$ cat src/rtl/fetch_unit.sv
// fetch_unit: PC sequencer, in-order instruction-memory request/response tracking and fetch queue.
// Revision: 1.0
`default_nettype none

module fetch_unit #(
   parameter int                ADDR_W   = 32,
   parameter logic [ADDR_W-1:0] RESET_PC = '0,
   parameter int                DEPTH    = 4
) (
   input  logic              clk,
   input  logic              rst_n,
   output logic              imem_req,
   output logic [ADDR_W-1:0] imem_addr,
   input  logic              imem_ready,
   input  logic              imem_rvalid,
   input  logic [31:0]       imem_rdata,
   output logic              if_valid,
   input  logic              if_ready,
   output logic [ADDR_W-1:0] if_pc,
   output logic [31:0]       if_instr,
   input  logic              redirect_valid,
   input  logic [ADDR_W-1:0] redirect_pc
);

   localparam int PTR_W = $clog2(DEPTH);
   localparam int CNT_W = PTR_W + 1;

   logic [ADDR_W-1:0] pc;
   logic [PTR_W-1:0]  alloc_ptr, fill_ptr, rd_ptr;
   logic [CNT_W-1:0]  alloc_cnt, pend_cnt, drop_cnt;
   logic [ADDR_W-1:0] ent_pc    [DEPTH];
   logic [31:0]       ent_instr [DEPTH];
   logic [DEPTH-1:0]  ent_filled;

   logic [CNT_W:0]    occupancy;
   logic [CNT_W:0]    outstanding;
   logic              accept, live_fill, stale_drop, deliver;
   logic              unused_redirect_lsbs;

   assign unused_redirect_lsbs = ^redirect_pc[1:0];

   // Stale responses still occupy memory slots, so they count against the queue.
   assign occupancy   = {1'b0, alloc_cnt} + {1'b0, drop_cnt};
   assign outstanding = {1'b0, pend_cnt} + {1'b0, drop_cnt};

   assign imem_req   = rst_n && !redirect_valid && (occupancy < (CNT_W+1)'(DEPTH));
   assign imem_addr  = pc;
   assign accept     = imem_req && imem_ready;
   assign stale_drop = imem_rvalid && (drop_cnt != '0);
   assign live_fill  = imem_rvalid && (drop_cnt == '0) && (pend_cnt != '0);

   assign if_valid = ent_filled[rd_ptr];
   assign if_pc    = ent_pc[rd_ptr];
   assign if_instr = ent_instr[rd_ptr];
   assign deliver  = if_valid && if_ready;

   always_ff @(posedge clk or negedge rst_n) begin
      if (!rst_n) begin
         pc         <= RESET_PC;
         alloc_ptr  <= '0;
         fill_ptr   <= '0;
         rd_ptr     <= '0;
         alloc_cnt  <= '0;
         pend_cnt   <= '0;
         drop_cnt   <= '0;
         ent_filled <= '0;
         for (int i = 0; i < DEPTH; i++) begin
            ent_pc[i]    <= '0;
            ent_instr[i] <= '0;
         end
      end else if (redirect_valid) begin
         // Any response arriving this cycle is discarded and retires one outstanding read.
         pc         <= {redirect_pc[ADDR_W-1:2], 2'b00};
         alloc_ptr  <= '0;
         fill_ptr   <= '0;
         rd_ptr     <= '0;
         alloc_cnt  <= '0;
         pend_cnt   <= '0;
         ent_filled <= '0;
         drop_cnt   <= CNT_W'(outstanding - (CNT_W+1)'(imem_rvalid && (outstanding != '0)));
      end else begin
         if (accept) begin
            ent_pc[alloc_ptr]     <= pc;
            ent_filled[alloc_ptr] <= 1'b0;
            alloc_ptr             <= alloc_ptr + PTR_W'(1);
            pc                    <= pc + ADDR_W'(4);
         end
         if (live_fill) begin
            ent_instr[fill_ptr]  <= imem_rdata;
            ent_filled[fill_ptr] <= 1'b1;
            fill_ptr             <= fill_ptr + PTR_W'(1);
         end
         if (stale_drop) begin
            drop_cnt <= drop_cnt - CNT_W'(1);
         end
         if (deliver) begin
            ent_filled[rd_ptr] <= 1'b0;
            rd_ptr             <= rd_ptr + PTR_W'(1);
         end
         alloc_cnt <= alloc_cnt + CNT_W'(accept) - CNT_W'(deliver);
         pend_cnt  <= pend_cnt + CNT_W'(accept) - CNT_W'(live_fill);
      end
   end

endmodule

`default_nettype wire

$ cat config.mk
export PLATFORM = asap7
export DESIGN_NAME = fetch_unit
export DESIGN_NICKNAME = d
export VERILOG_FILES = /design/src/rtl/fetch_unit.sv
export SDC_FILE = /design/constraint.sdc
export NUM_CORES = 1
export LEC_CHECK = 0
export BUFFER_PORTS_ARGS = -buffer_cell BUFx2_ASAP7_75t_R
export CORE_AREA = 1.5 1.5 17.6 25.8
export CORNER = BC
export DETAILED_ROUTE_END_ITERATION = 8
export DIE_AREA = 0 0 19.1 27.3
export GPL_TIMING_DRIVEN = 0
export PLACE_DENSITY = 0.79
export RECOVER_POWER = 100
export SLEW_MARGIN = 20
export SYNTH_ARGS = -nofsm -noshare
export SYNTH_HDL_FRONTEND = slang
export SYNTH_SLANG_ARGS = --single-unit
$ cat constraint.sdc
# times in ps, capacitances in fF
create_clock -name clk -period 306 [get_ports clk]
set_input_delay 0 -clock clk [delete_from_list [all_inputs] [get_ports clk]]
set_output_delay 0 -clock clk [all_outputs]
set_load 0.5 [all_outputs]
==> impl_metrics.toml, run 1 <==
[run_status]
status = "finished with violations"
violations = "negative hold slack, max-slew violations"

[drt]
drc = 0
routed_wl_um = 6100
via_count = 18800
dr.pass1.iters = 6
vias_per_cell = 7.09
drtIter0Drc = 502
post_drt_wl_per_cell_um = 2.31
antenna_left = 0

[final_layout]
area_growth_pct = 27.0
drive_above_1_share_pct = 40.9
fin_nets = 2531
diodes = 0
layout.cells.non_filler = 2645

[run]
cap_violations = 0

[power]
pwr_density_cell_nw_per_um2 = 16900
p_leak_nw = 163
power_mw = 4.91
ir_drop_mv = 11.6

[timing]
finalSetupViolations = 0
final_hold_viol_count = 6
relSlewSlack_pct = -1.09
min_period_ps = 289
fin_crit_sh_pct = 94.4
finalClockSkew_ps = 7.42
drv_slew = 18
tns_ps = 0
worst_pin_slew_ps = 323
fmax_mhz = 3460
hold-worst-slack_ps = -3.40
final.setup.worst_slack_ps = 17.2

[global_route]
grt_max_degree = 112
grt_pass1_wl_um = 9350
grt_overflow = 0
grt_pass1_vias = 17600
grt_usage_pct = 13.9

[yosys]
yosysTopAreaCellShare_pct = 49.1
yosysTopAreaCell = "DFFASRHQNx1"
synth_ff_type = "DFFASRHQNx1"
syn-instance-count = 1642
syn_area_um2 = 229
ys_async_sr_fraction_pct = 100
post_synth_num_cell_types = 35
ys.warnings.count = 1
avgSynthCellArea_um2 = 0.140
synthTopCellsByArea = "DFFASRHQNx1, AO21x1, NAND2x1"
ys_ff_latch = 297
yosysSeqAreaShare_pct = 49.1

[setup_path]
rr_worst_depth = 8
path_depth = 7
crit_chain = "BUFx2 -> BUFx2 -> BUFx2 -> NAND2x1 -> OA211x2 -> AO21x1 -> BUFx2"
cpMaxStageDelayCell = "DFFASRHQNx1"
cpPeakStageDelay_ps = 49
worstPathArrival_ps = 289
worstPathBufferInverterCount = 4
rr_startpoint = "drop_cnt[1]"
crit_top_cell = "BUFx2"
worst-r2r-setup-slack_ps = 26
crit_end = "if_pc[28]"
r2r_end = "ent_instr[100]"
cp.required_ps = 306
critPathLaunch = "rd_ptr[0]"
critPathTopFamily = "buffers and inverters"
criticalPathCategory = "flop to primary output"
critPathMaxFanout = 10
critPathCaptureType = "primary output"
start_kind = "flop"

[clock_tree]
clockRootBuffer = "BUFx8"
cts_buffer_depth = 3
path_clk_slew_ps = 15
cts_setup_buffers = 0
numClockSinks = 297
numCtsBuffers = 16
clk_latency_ps = 68
tritoncts = "done"
cts_htree_levels = 1

[place]
placedCellCount = 2282
dp_hpwl_um = 4090
io_buffer_count = 161
gp_congestion = 0.576
dp_slack_ps = -66.2

[floorplanning]
ios = 168
dieArea_um2 = 521
initial_core_util_pct = 59.5
die_w_um = 19.1
rows = 89
die-height_um = 27.3
core_um2 = 385

[min_path]
hp-class = "input port to async pin"
==> cells in the mapped netlist (all sizes together) (2+ instances only) <==
library cell	count
AND2	49
AND3	13
AND4	9
AND5	4
AO21	264
AO22	2
AO221	6
AO32	13
AOI21	4
BUF	132
DFFASRHQN	297
FA	3
INV	174
NAND2	230
NOR2	108
OA21	188
OA211	71
OAI21	4
OR2	17
OR3	19
OR4	7
OR5	3
XNOR2	14
XOR2	5
==> placed cells by master (no fill, tap or decap), types with 2 or more instances in the layout <==
master	instances
AO21x1	264
AND3x1	13
NOR2x1	108
TIEHIx1	297
OR2x2	17
AO22x1	2
OAI21x1	4
NAND2x1	230
OA21x2	188
BUFx3	7
BUFx2	622
XOR2x2	5
AND2x2	48
TIELOx1	4
XNOR2x2	14
DFFASRHQNx1	297
BUFx16f	15
OR3x1	17
AOI21x1	4
OA211x2	71
OR4x1	6
INVx4	2
AND4x1	9
AO32x1	13
BUFx8	5
FAx1	3
AND5x1	3
OR5x1	3
AO221x1	6
INVx1	174
BUFx6f	4
==> how the worst min path moves through the flow <==
stage                          from             to  slack (ps)  cells after the start
CTS                 redirect_pc[25]  imem_addr[25]         0.2                      6
global route               if_ready      rd_ptr[1]        0.09                      6
global placement    redirect_pc[15]  imem_addr[15]          14                      2
floorplan                     rst_n   alloc_cnt[0]         -17                      0
detailed placement            rst_n   ent_instr[8]          13                      1
finish                        rst_n     ent_pc[94]          -3                      5
==> area by class of cell <==
type | instances | area [um2]
plain buffers | 132 | 10.0
clock buffers | 24 | 5.89
clock inverters | 3 | 0.365
fillers | 1949 | 94.2
inverters | 174 | 7.61
multi-input cells | 1037 | 99.3
flip-flops and latches | 297 | 113
well taps | 178 | 5.19
tie cells | 301 | 13.2
repair buffers | 499 | 37.0
==> what timing repair did <==
| item | in CTS | in global routing |
|---|---|---|
| hold buffers | 333 | 4 |
| endpoints found under the setup margin | 0 | 10 |
| hold endpoints to repair | 299 | 27 |
==> cell families after synthesis <==
kind of cell	count (synthesis)	synth area share, %
buf+inv	306	7.65
xor+xnor	19	1.33
flops	297	49.1
other cells	2	0.0381
compound gates	555	23.8
fa+ha+maj	4	0.324
simple gates	459	17.7
==> flip-flops by register name, summed over array words and instances (netlist names) <==
signal      flops
ent_instr     128
imem_addr      30
rd_ptr          2
pend_cnt        3
alloc_cnt       3
ent_pc        120
alloc_ptr       2
ent_filled      4
fill_ptr        2
drop_cnt        3
==> stage by stage <==
| stage | area (um2) | util [%] |
|---|---|---|
| after floorplan | 242 | - |
| after global placement | 259 | 67.3 |
| after detailed placement | 260 | 67.5 |
| after CTS | 291 | 75.5 |
| after global routing | 291 | 75.5 |
| final | 291 | 75.5 |
==> metal layers <==
metal | GRT usage [%] | wire length (um)
M2 | 29.5 | 1760
M3 | 31.9 | 3320
M4 | 2.98 | 864
M5 | 2.62 | 159
M6 | 0.0119 | 0
M7 | 0.0324 | 0
==> power breakdown <==
group | internal, mW | leakage, nW | switching (mW)
Clock | 0.539 | 6.04 | 0.521
Combinational | 1.14 | 122 | 0.843
Sequential | 1.67 | 35.0 | 0.196
==> tightest hold or removal path, delay by kind of cell <==
family                 cells  cell delay [ps]
buffers and inverters      5               71
Note: power is estimated with default switching activity, not from simulation.
==> run 2: changes to the inputs <==
==> constraint.sdc (replaced) <==
# times in ps, capacitances in fF
create_clock -name clk -period 306 [get_ports clk]
set_input_delay 15.3 -clock clk [delete_from_list [all_inputs] [get_ports clk]]
set_output_delay 15.3 -clock clk [all_outputs]
set_load 0.5 [all_outputs]
==> run 2 against run 1 <==
Effect of this change:
- routed wire length shrank 2.0%
- critical path depth is the same
- first-iteration DRC count shrank 8.8%
- the run ends with max-capacitance violations, max-slew violations unresolved
- die area is the same
- count of clock-buffer cells in the layout is the same
- hold slack gained 3.5 ps
- critical path type unchanged
- sequential power is essentially flat
- critical endpoint is now if_instr[26]
- maximum frequency shrank 3.0%
==> impl_metrics.toml, run 2 (synthesized netlist as in run 1, its figures left out) <==
[timing]
worst_pin_slew_ps = 401
tns_ps = 0
min_period_ps = 298
fin_crit_sh_pct = 97.3
finalClockSkew_ps = 7.39
fmax_mhz = 3360
finalSetupViolations = 0
drv_slew = 180
final.setup.worst_slack_ps = 8.27
rsz0062_at_grt = "no"
relSlewSlack_pct = -25.2
final_hold_viol_count = 0

[clock_tree]
clk_latency_ps = 67
tritoncts = "done"
clockRootBuffer = "BUFx8"
path_clk_slew_ps = 19
numCtsBuffers = 16
cts_buffer_depth = 3
numClockSinks = 297
cts_htree_levels = 1

[run]
cap_violations = 1

[final_layout]
regMostFlops = "ent_instr"
ff_latch_area_um2 = 113
fillCellCount = 2053
multi_input_area_um2 = 99.3
diodes = 0
fin_area_um2 = 283
most-common-layout-cells = "BUFx2, DFFASRHQNx1, TIEHIx1, AO21x1, NAND2x1"
area_growth_pct = 23.4
largest_register_ffs = 128
fin_nets = 2428
final_common_cell = "BUFx2"
drive_above_1_share_pct = 38.3
layout.cells.non_filler = 2542

[floorplanning]
core_um2 = 385
initial_core_util_pct = 59.5
dieArea_um2 = 521
die_w_um = 19.1
die-height_um = 27.3
ios = 168
rows = 89

[power]
p_sw_mw = 1.54
p_clk_share_pct = 21.8
p_leak_nw = 158
ir_drop_mv = 11.6
pwr_density_cell_nw_per_um2 = 17100
intPower_mw = 3.31
power_mw = 4.85
switching_share_pct = 31.7
p_seq_share_pct = 38.6
p_comb_share_pct = 39.6

[drt]
dr.pass1.iters = 4
routed_wl_um = 5980
antenna_left = 0
post_drt_wl_per_cell_um = 2.35
drc = 0
vias_per_cell = 7.18
drtIter0Drc = 458
via_count = 18300

[setup_path]
critPathMaxFanout = 10
rr_startpoint = "drop_cnt[0]"
start_kind = "flop"
worstPathArrival_ps = 282
critPathCaptureType = "primary output"
cp.required_ps = 291
rr_worst_depth = 10
r2r_end = "pend_cnt[2]"
worst-r2r-setup-slack_ps = 22
criticalPathCategory = "flop to primary output"

[min_path]
hold_depth = 5
hold_end = "drop_cnt[2]"
hp-start = "imem_rvalid"
hp-class = "input port to flop"

[global_route]
grt_pass1_wl_um = 9140
grt_usage_pct = 13.6
grt_max_degree = 97
grt_pass1_vias = 17000
grt_overflow = 0

[run_status]
status = "finished with violations"
violations = "max-capacitance violations, max-slew violations"

[place]
dp_slack_ps = -81.5
placedCellCount = 2282
gp_congestion = 0.576
dp_hpwl_um = 4090
io_buffer_count = 161
dpl-instance-area_um2 = 260
## run 2: cell count changes in the layout (fill, tap and decap cells not counted)
| cell | delta |
|---|---|
| AND2x4 | -1 |
| AND2x2 | +1 |
| BUFx4 | +1 |
| BUFx2 | -93 |
| BUFx16f | -1 |
| BUFx3 | -6 |
| BUFx6f | -4 |
## run 2: critical path: stages (launching register included)
cell and delay (ps):
DFFASRHQNx1 49, BUFx2 30, BUFx2 30, BUFx2 38
NOR2x1 16, AO21x1 18, AO21x1 16, BUFx2 14
## run 2: layer usage
layer	share of wire [%]	track usage [%]	wire length, um	vias up
M3	54	30.8	3220	1594
M6	0	0.0119	0	4
M4	14	2.82	832	162
M7	0.084	0.0324	5	-
M5	2.7	2.94	159	6
M1	-	-	-	6501
M2	29	29.2	1760	9995
## run 2: power by group through the flow
stage | clock (mW) | sequential (mW) | combinational, mW
2_1_floorplan | 0 | 1.87 | 1.36
6_report | 1.06 | 1.87 | 1.92
4_1_cts | 1.06 | 1.86 | 1.92
3_5_place_dp | 0 | 1.89 | 1.82
3_3_place_gp | 0 | 1.92 | 1.80
5_1_grt | 1.10 | 1.88 | 2.01
## run 2: layout make-up
type                       instances  area share [%]
sequential                       297            39.8
multi-input combinational       1037            35.1
timing repair buffer             397            10.4
tie                              301            4.65
buffer                           131            3.38
inverter                         174            2.69
clock buffer                      24            2.08
tap                              178            1.83
clock inverter                     3           0.129
## run 2: stage by stage
step	utilization, %	hold slack [ps]
2_1_floorplan	-	-1.60
3_3_place_gp	67.3	29.4
3_5_place_dp	67.5	28.6
4_1_cts	73.6	0.0279
5_1_grt	73.4	0.0282
6_report	73.4	0.109
## run 2: what timing repair did
action,CTS,global route
hold buffers,231,2
pin swaps,0,0
gates cloned,1,0
setup buffers,0,0
endpoints found under the setup margin,1,5
hold endpoints to repair,258,3
## run 2: how the worst max path moves through the flow
stage / from / to / slack [ps] / cells past startpoint
after floorplan: drop_cnt[0] / pend_cnt[2] / 33 / 11
after global placement: rst_n / pend_cnt[2] / -457 / 10
after detailed placement: rst_n / pend_cnt[2] / -81 / 11
after CTS: rd_ptr[0] / if_pc[28] / 5 / 7
after global routing: rd_ptr[0] / if_instr[26] / 0.6 / 7
final: rd_ptr[0] / if_instr[26] / 8 / 7
==> run 3: changes to the inputs <==
- CORE_AREA: 1.5 1.5 17.6 25.8 -> 1 1 17.1 25.3
- DIE_AREA: 0 0 19.1 27.3 -> 0 0 18.1 26.3
- MAX_ROUTING_LAYER: unset -> M5
- SLEW_MARGIN: 20 -> unset
==> run 3 against run 2 <==
Effect of this change:
- the flow still finishes with violations (max-capacitance violations, max-slew violations)
- first-iteration DRC count fell by 32%
- maximum frequency hardly changed
- cell count barely moved
- clock power about the same
- hold slack better by 0.72 ps
- power decreased by 0.79%
- via count decreased by 1.5%
- die area down 8.7%
- critical endpoint is now ent_pc[21]
- utilization barely moved
==> impl_metrics.toml, run 3 (synthesized netlist as in run 1, its figures left out) <==
[clock_tree]
clockRootBuffer = "BUFx8"
cts_buffer_depth = 3
path_clk_slew_ps = 21
numClockSinks = 297
tritoncts = "done"
cts_htree_levels = 1
numCtsBuffers = 15
clk_latency_ps = 65

[floorplanning]
die_w_um = 18.1
core_um2 = 385
die-height_um = 26.3
ios = 168
initial_core_util_pct = 59.5
rows = 89
dieArea_um2 = 476

[timing]
rsz0062_at_grt = "no"
fin_crit_sh_pct = 97.4
finalClockSkew_ps = 6.43
worst_pin_slew_ps = 391
finalSetupViolations = 0
final_hold_viol_count = 0
fmax_mhz = 3360
drv_slew = 187
min_period_ps = 298
relSlewSlack_pct = -22.3

[setup_path]
cpPeakStageDelay_ps = 48
cpMaxStageDelayCell = "AND5x1"
rr_startpoint = "rd_ptr[0]"
critPathMaxFanout = 85
start_kind = "input port"
criticalPathCategory = "input port to flop"
rr_worst_depth = 10
critPathLaunch = "rst_n"
worstPathArrival_ps = 345
crit_top_cell = "BUFx2"
worst-r2r-setup-slack_ps = 22
cp.required_ps = 353
crit_chain = "BUFx2 -> BUFx6f -> BUFx2 -> BUFx16f -> BUFx2 -> BUFx16f -> AND5x1 -> AND2x2 -> BUFx2 -> AND3x1 -> BUFx2 -> BUFx2 -> NAND2x1 -> OA21x2"
critPathCaptureType = "flop"

[final_layout]
final_common_cell = "BUFx2"
fin_nets = 2428
most-common-layout-cells = "BUFx2, DFFASRHQNx1, TIEHIx1, AO21x1, NAND2x1"
largest_register_ffs = 128
area_growth_pct = 23.4
drive_above_1_share_pct = 38.2
diodes = 0
regMostFlops = "ent_instr"
fin_area_um2 = 283

[run]
cap_violations = 1

[power]
ir_drop_mv = 12.4
power_mw = 4.81
pwr_density_cell_nw_per_um2 = 17000
p_leak_nw = 158

[drt]
antenna_left = 0
highest_layer = "M5"
route.m4.wl_um = 686
post_drt_wl_per_cell_um = 2.27
m3WireLength_um = 3170
drtIter0Drc = 311
dr.pass1.iters = 4
routed_wl_um = 5780
drc = 0
wl_m2_um = 1750
via_count = 18000
vias_per_cell = 7.08

[global_route]
grt_overflow = 0
grt_pass1_vias = 16700
grt_usage_pct = 18.9
grt_max_degree = 110
grt_pass1_wl_um = 8880

[place]
io_buffer_count = 161
gp_congestion = 0.642
dpl-instance-area_um2 = 260
dp_hpwl_um = 4010

[run_status]
violations = "max-capacitance violations, max-slew violations"
status = "finished with violations"

[min_path]
hold_depth = 5
hp-class = "input port to flop"
hp-start = "imem_rdata[15]"
-- run 3: critical path, delay by kind of cell --
| kind | cells | cell delay, ps |
|---|---|---|
| buffers and inverters | 9 | 160 |
| AOI/OAI and AO/OA | 1 | 17 |
| and+or+nand+nor | 4 | 99 |
-- run 3: worst paths after layout --
path,to
hold / removal,ent_instr[111]
setup / recovery,ent_pc[21]
setup reg to reg,alloc_cnt[2]
hold reg to reg,ent_instr[126]
max in group asynchronous,ent_instr[24]
min in group asynchronous,ent_instr[72]
-- run 3: layer usage --
layer / up-vias / global-route usage (%)
M6: 0 / -
M3: 1448 / 33.3
M1: 6500 / -
M4: 146 / 2.26
M2: 9901 / 31.5
M5: 0 / 3.08
M7: - / -
-- run 3: final cells by class --
cell class                      instances  area (um2)
Tap cell                              178        5.19
Clock inverter                          2       0.160
Clock buffer                           23        5.85
Sequential cell                       297         113
Multi-Input combinational cell       1037        99.1
Fill cell                            2001         102
Buffer                                131        9.70
Timing Repair Buffer                  398        29.6
Tie cell                              301        13.2
Inverter                              174        7.61
-- run 3: where the power goes --
group | internal, mW | total, mW | switching [mW]
clock network | 0.535 | 1.03 | 0.496
logic | 1.09 | 1.91 | 0.818
registers | 1.67 | 1.87 | 0.194
-- run 3: stage by stage --
stage          hold WS (ps)  TNS [ps]  std cells  util [%]  setup WS, ps
5_1_grt               0.590         0       2541      73.4         0.488
6_report              0.831         0       2541      73.4          8.03
3_5_place_dp           19.0     -1136       2283      67.6         -72.9
3_3_place_gp           29.4    -86085       2280      67.3          -454
2_1_floorplan         -1.60         0       1941         -          32.6
4_1_cts                1.32         0       2538      73.5          8.49
-- run 3: what timing repair did --
action	CTS	global route
hold buffers	231	0
setup endpoints to repair	1	3
pin swaps	0	3
setup buffers	0	3
hold endpoints to repair	374	0
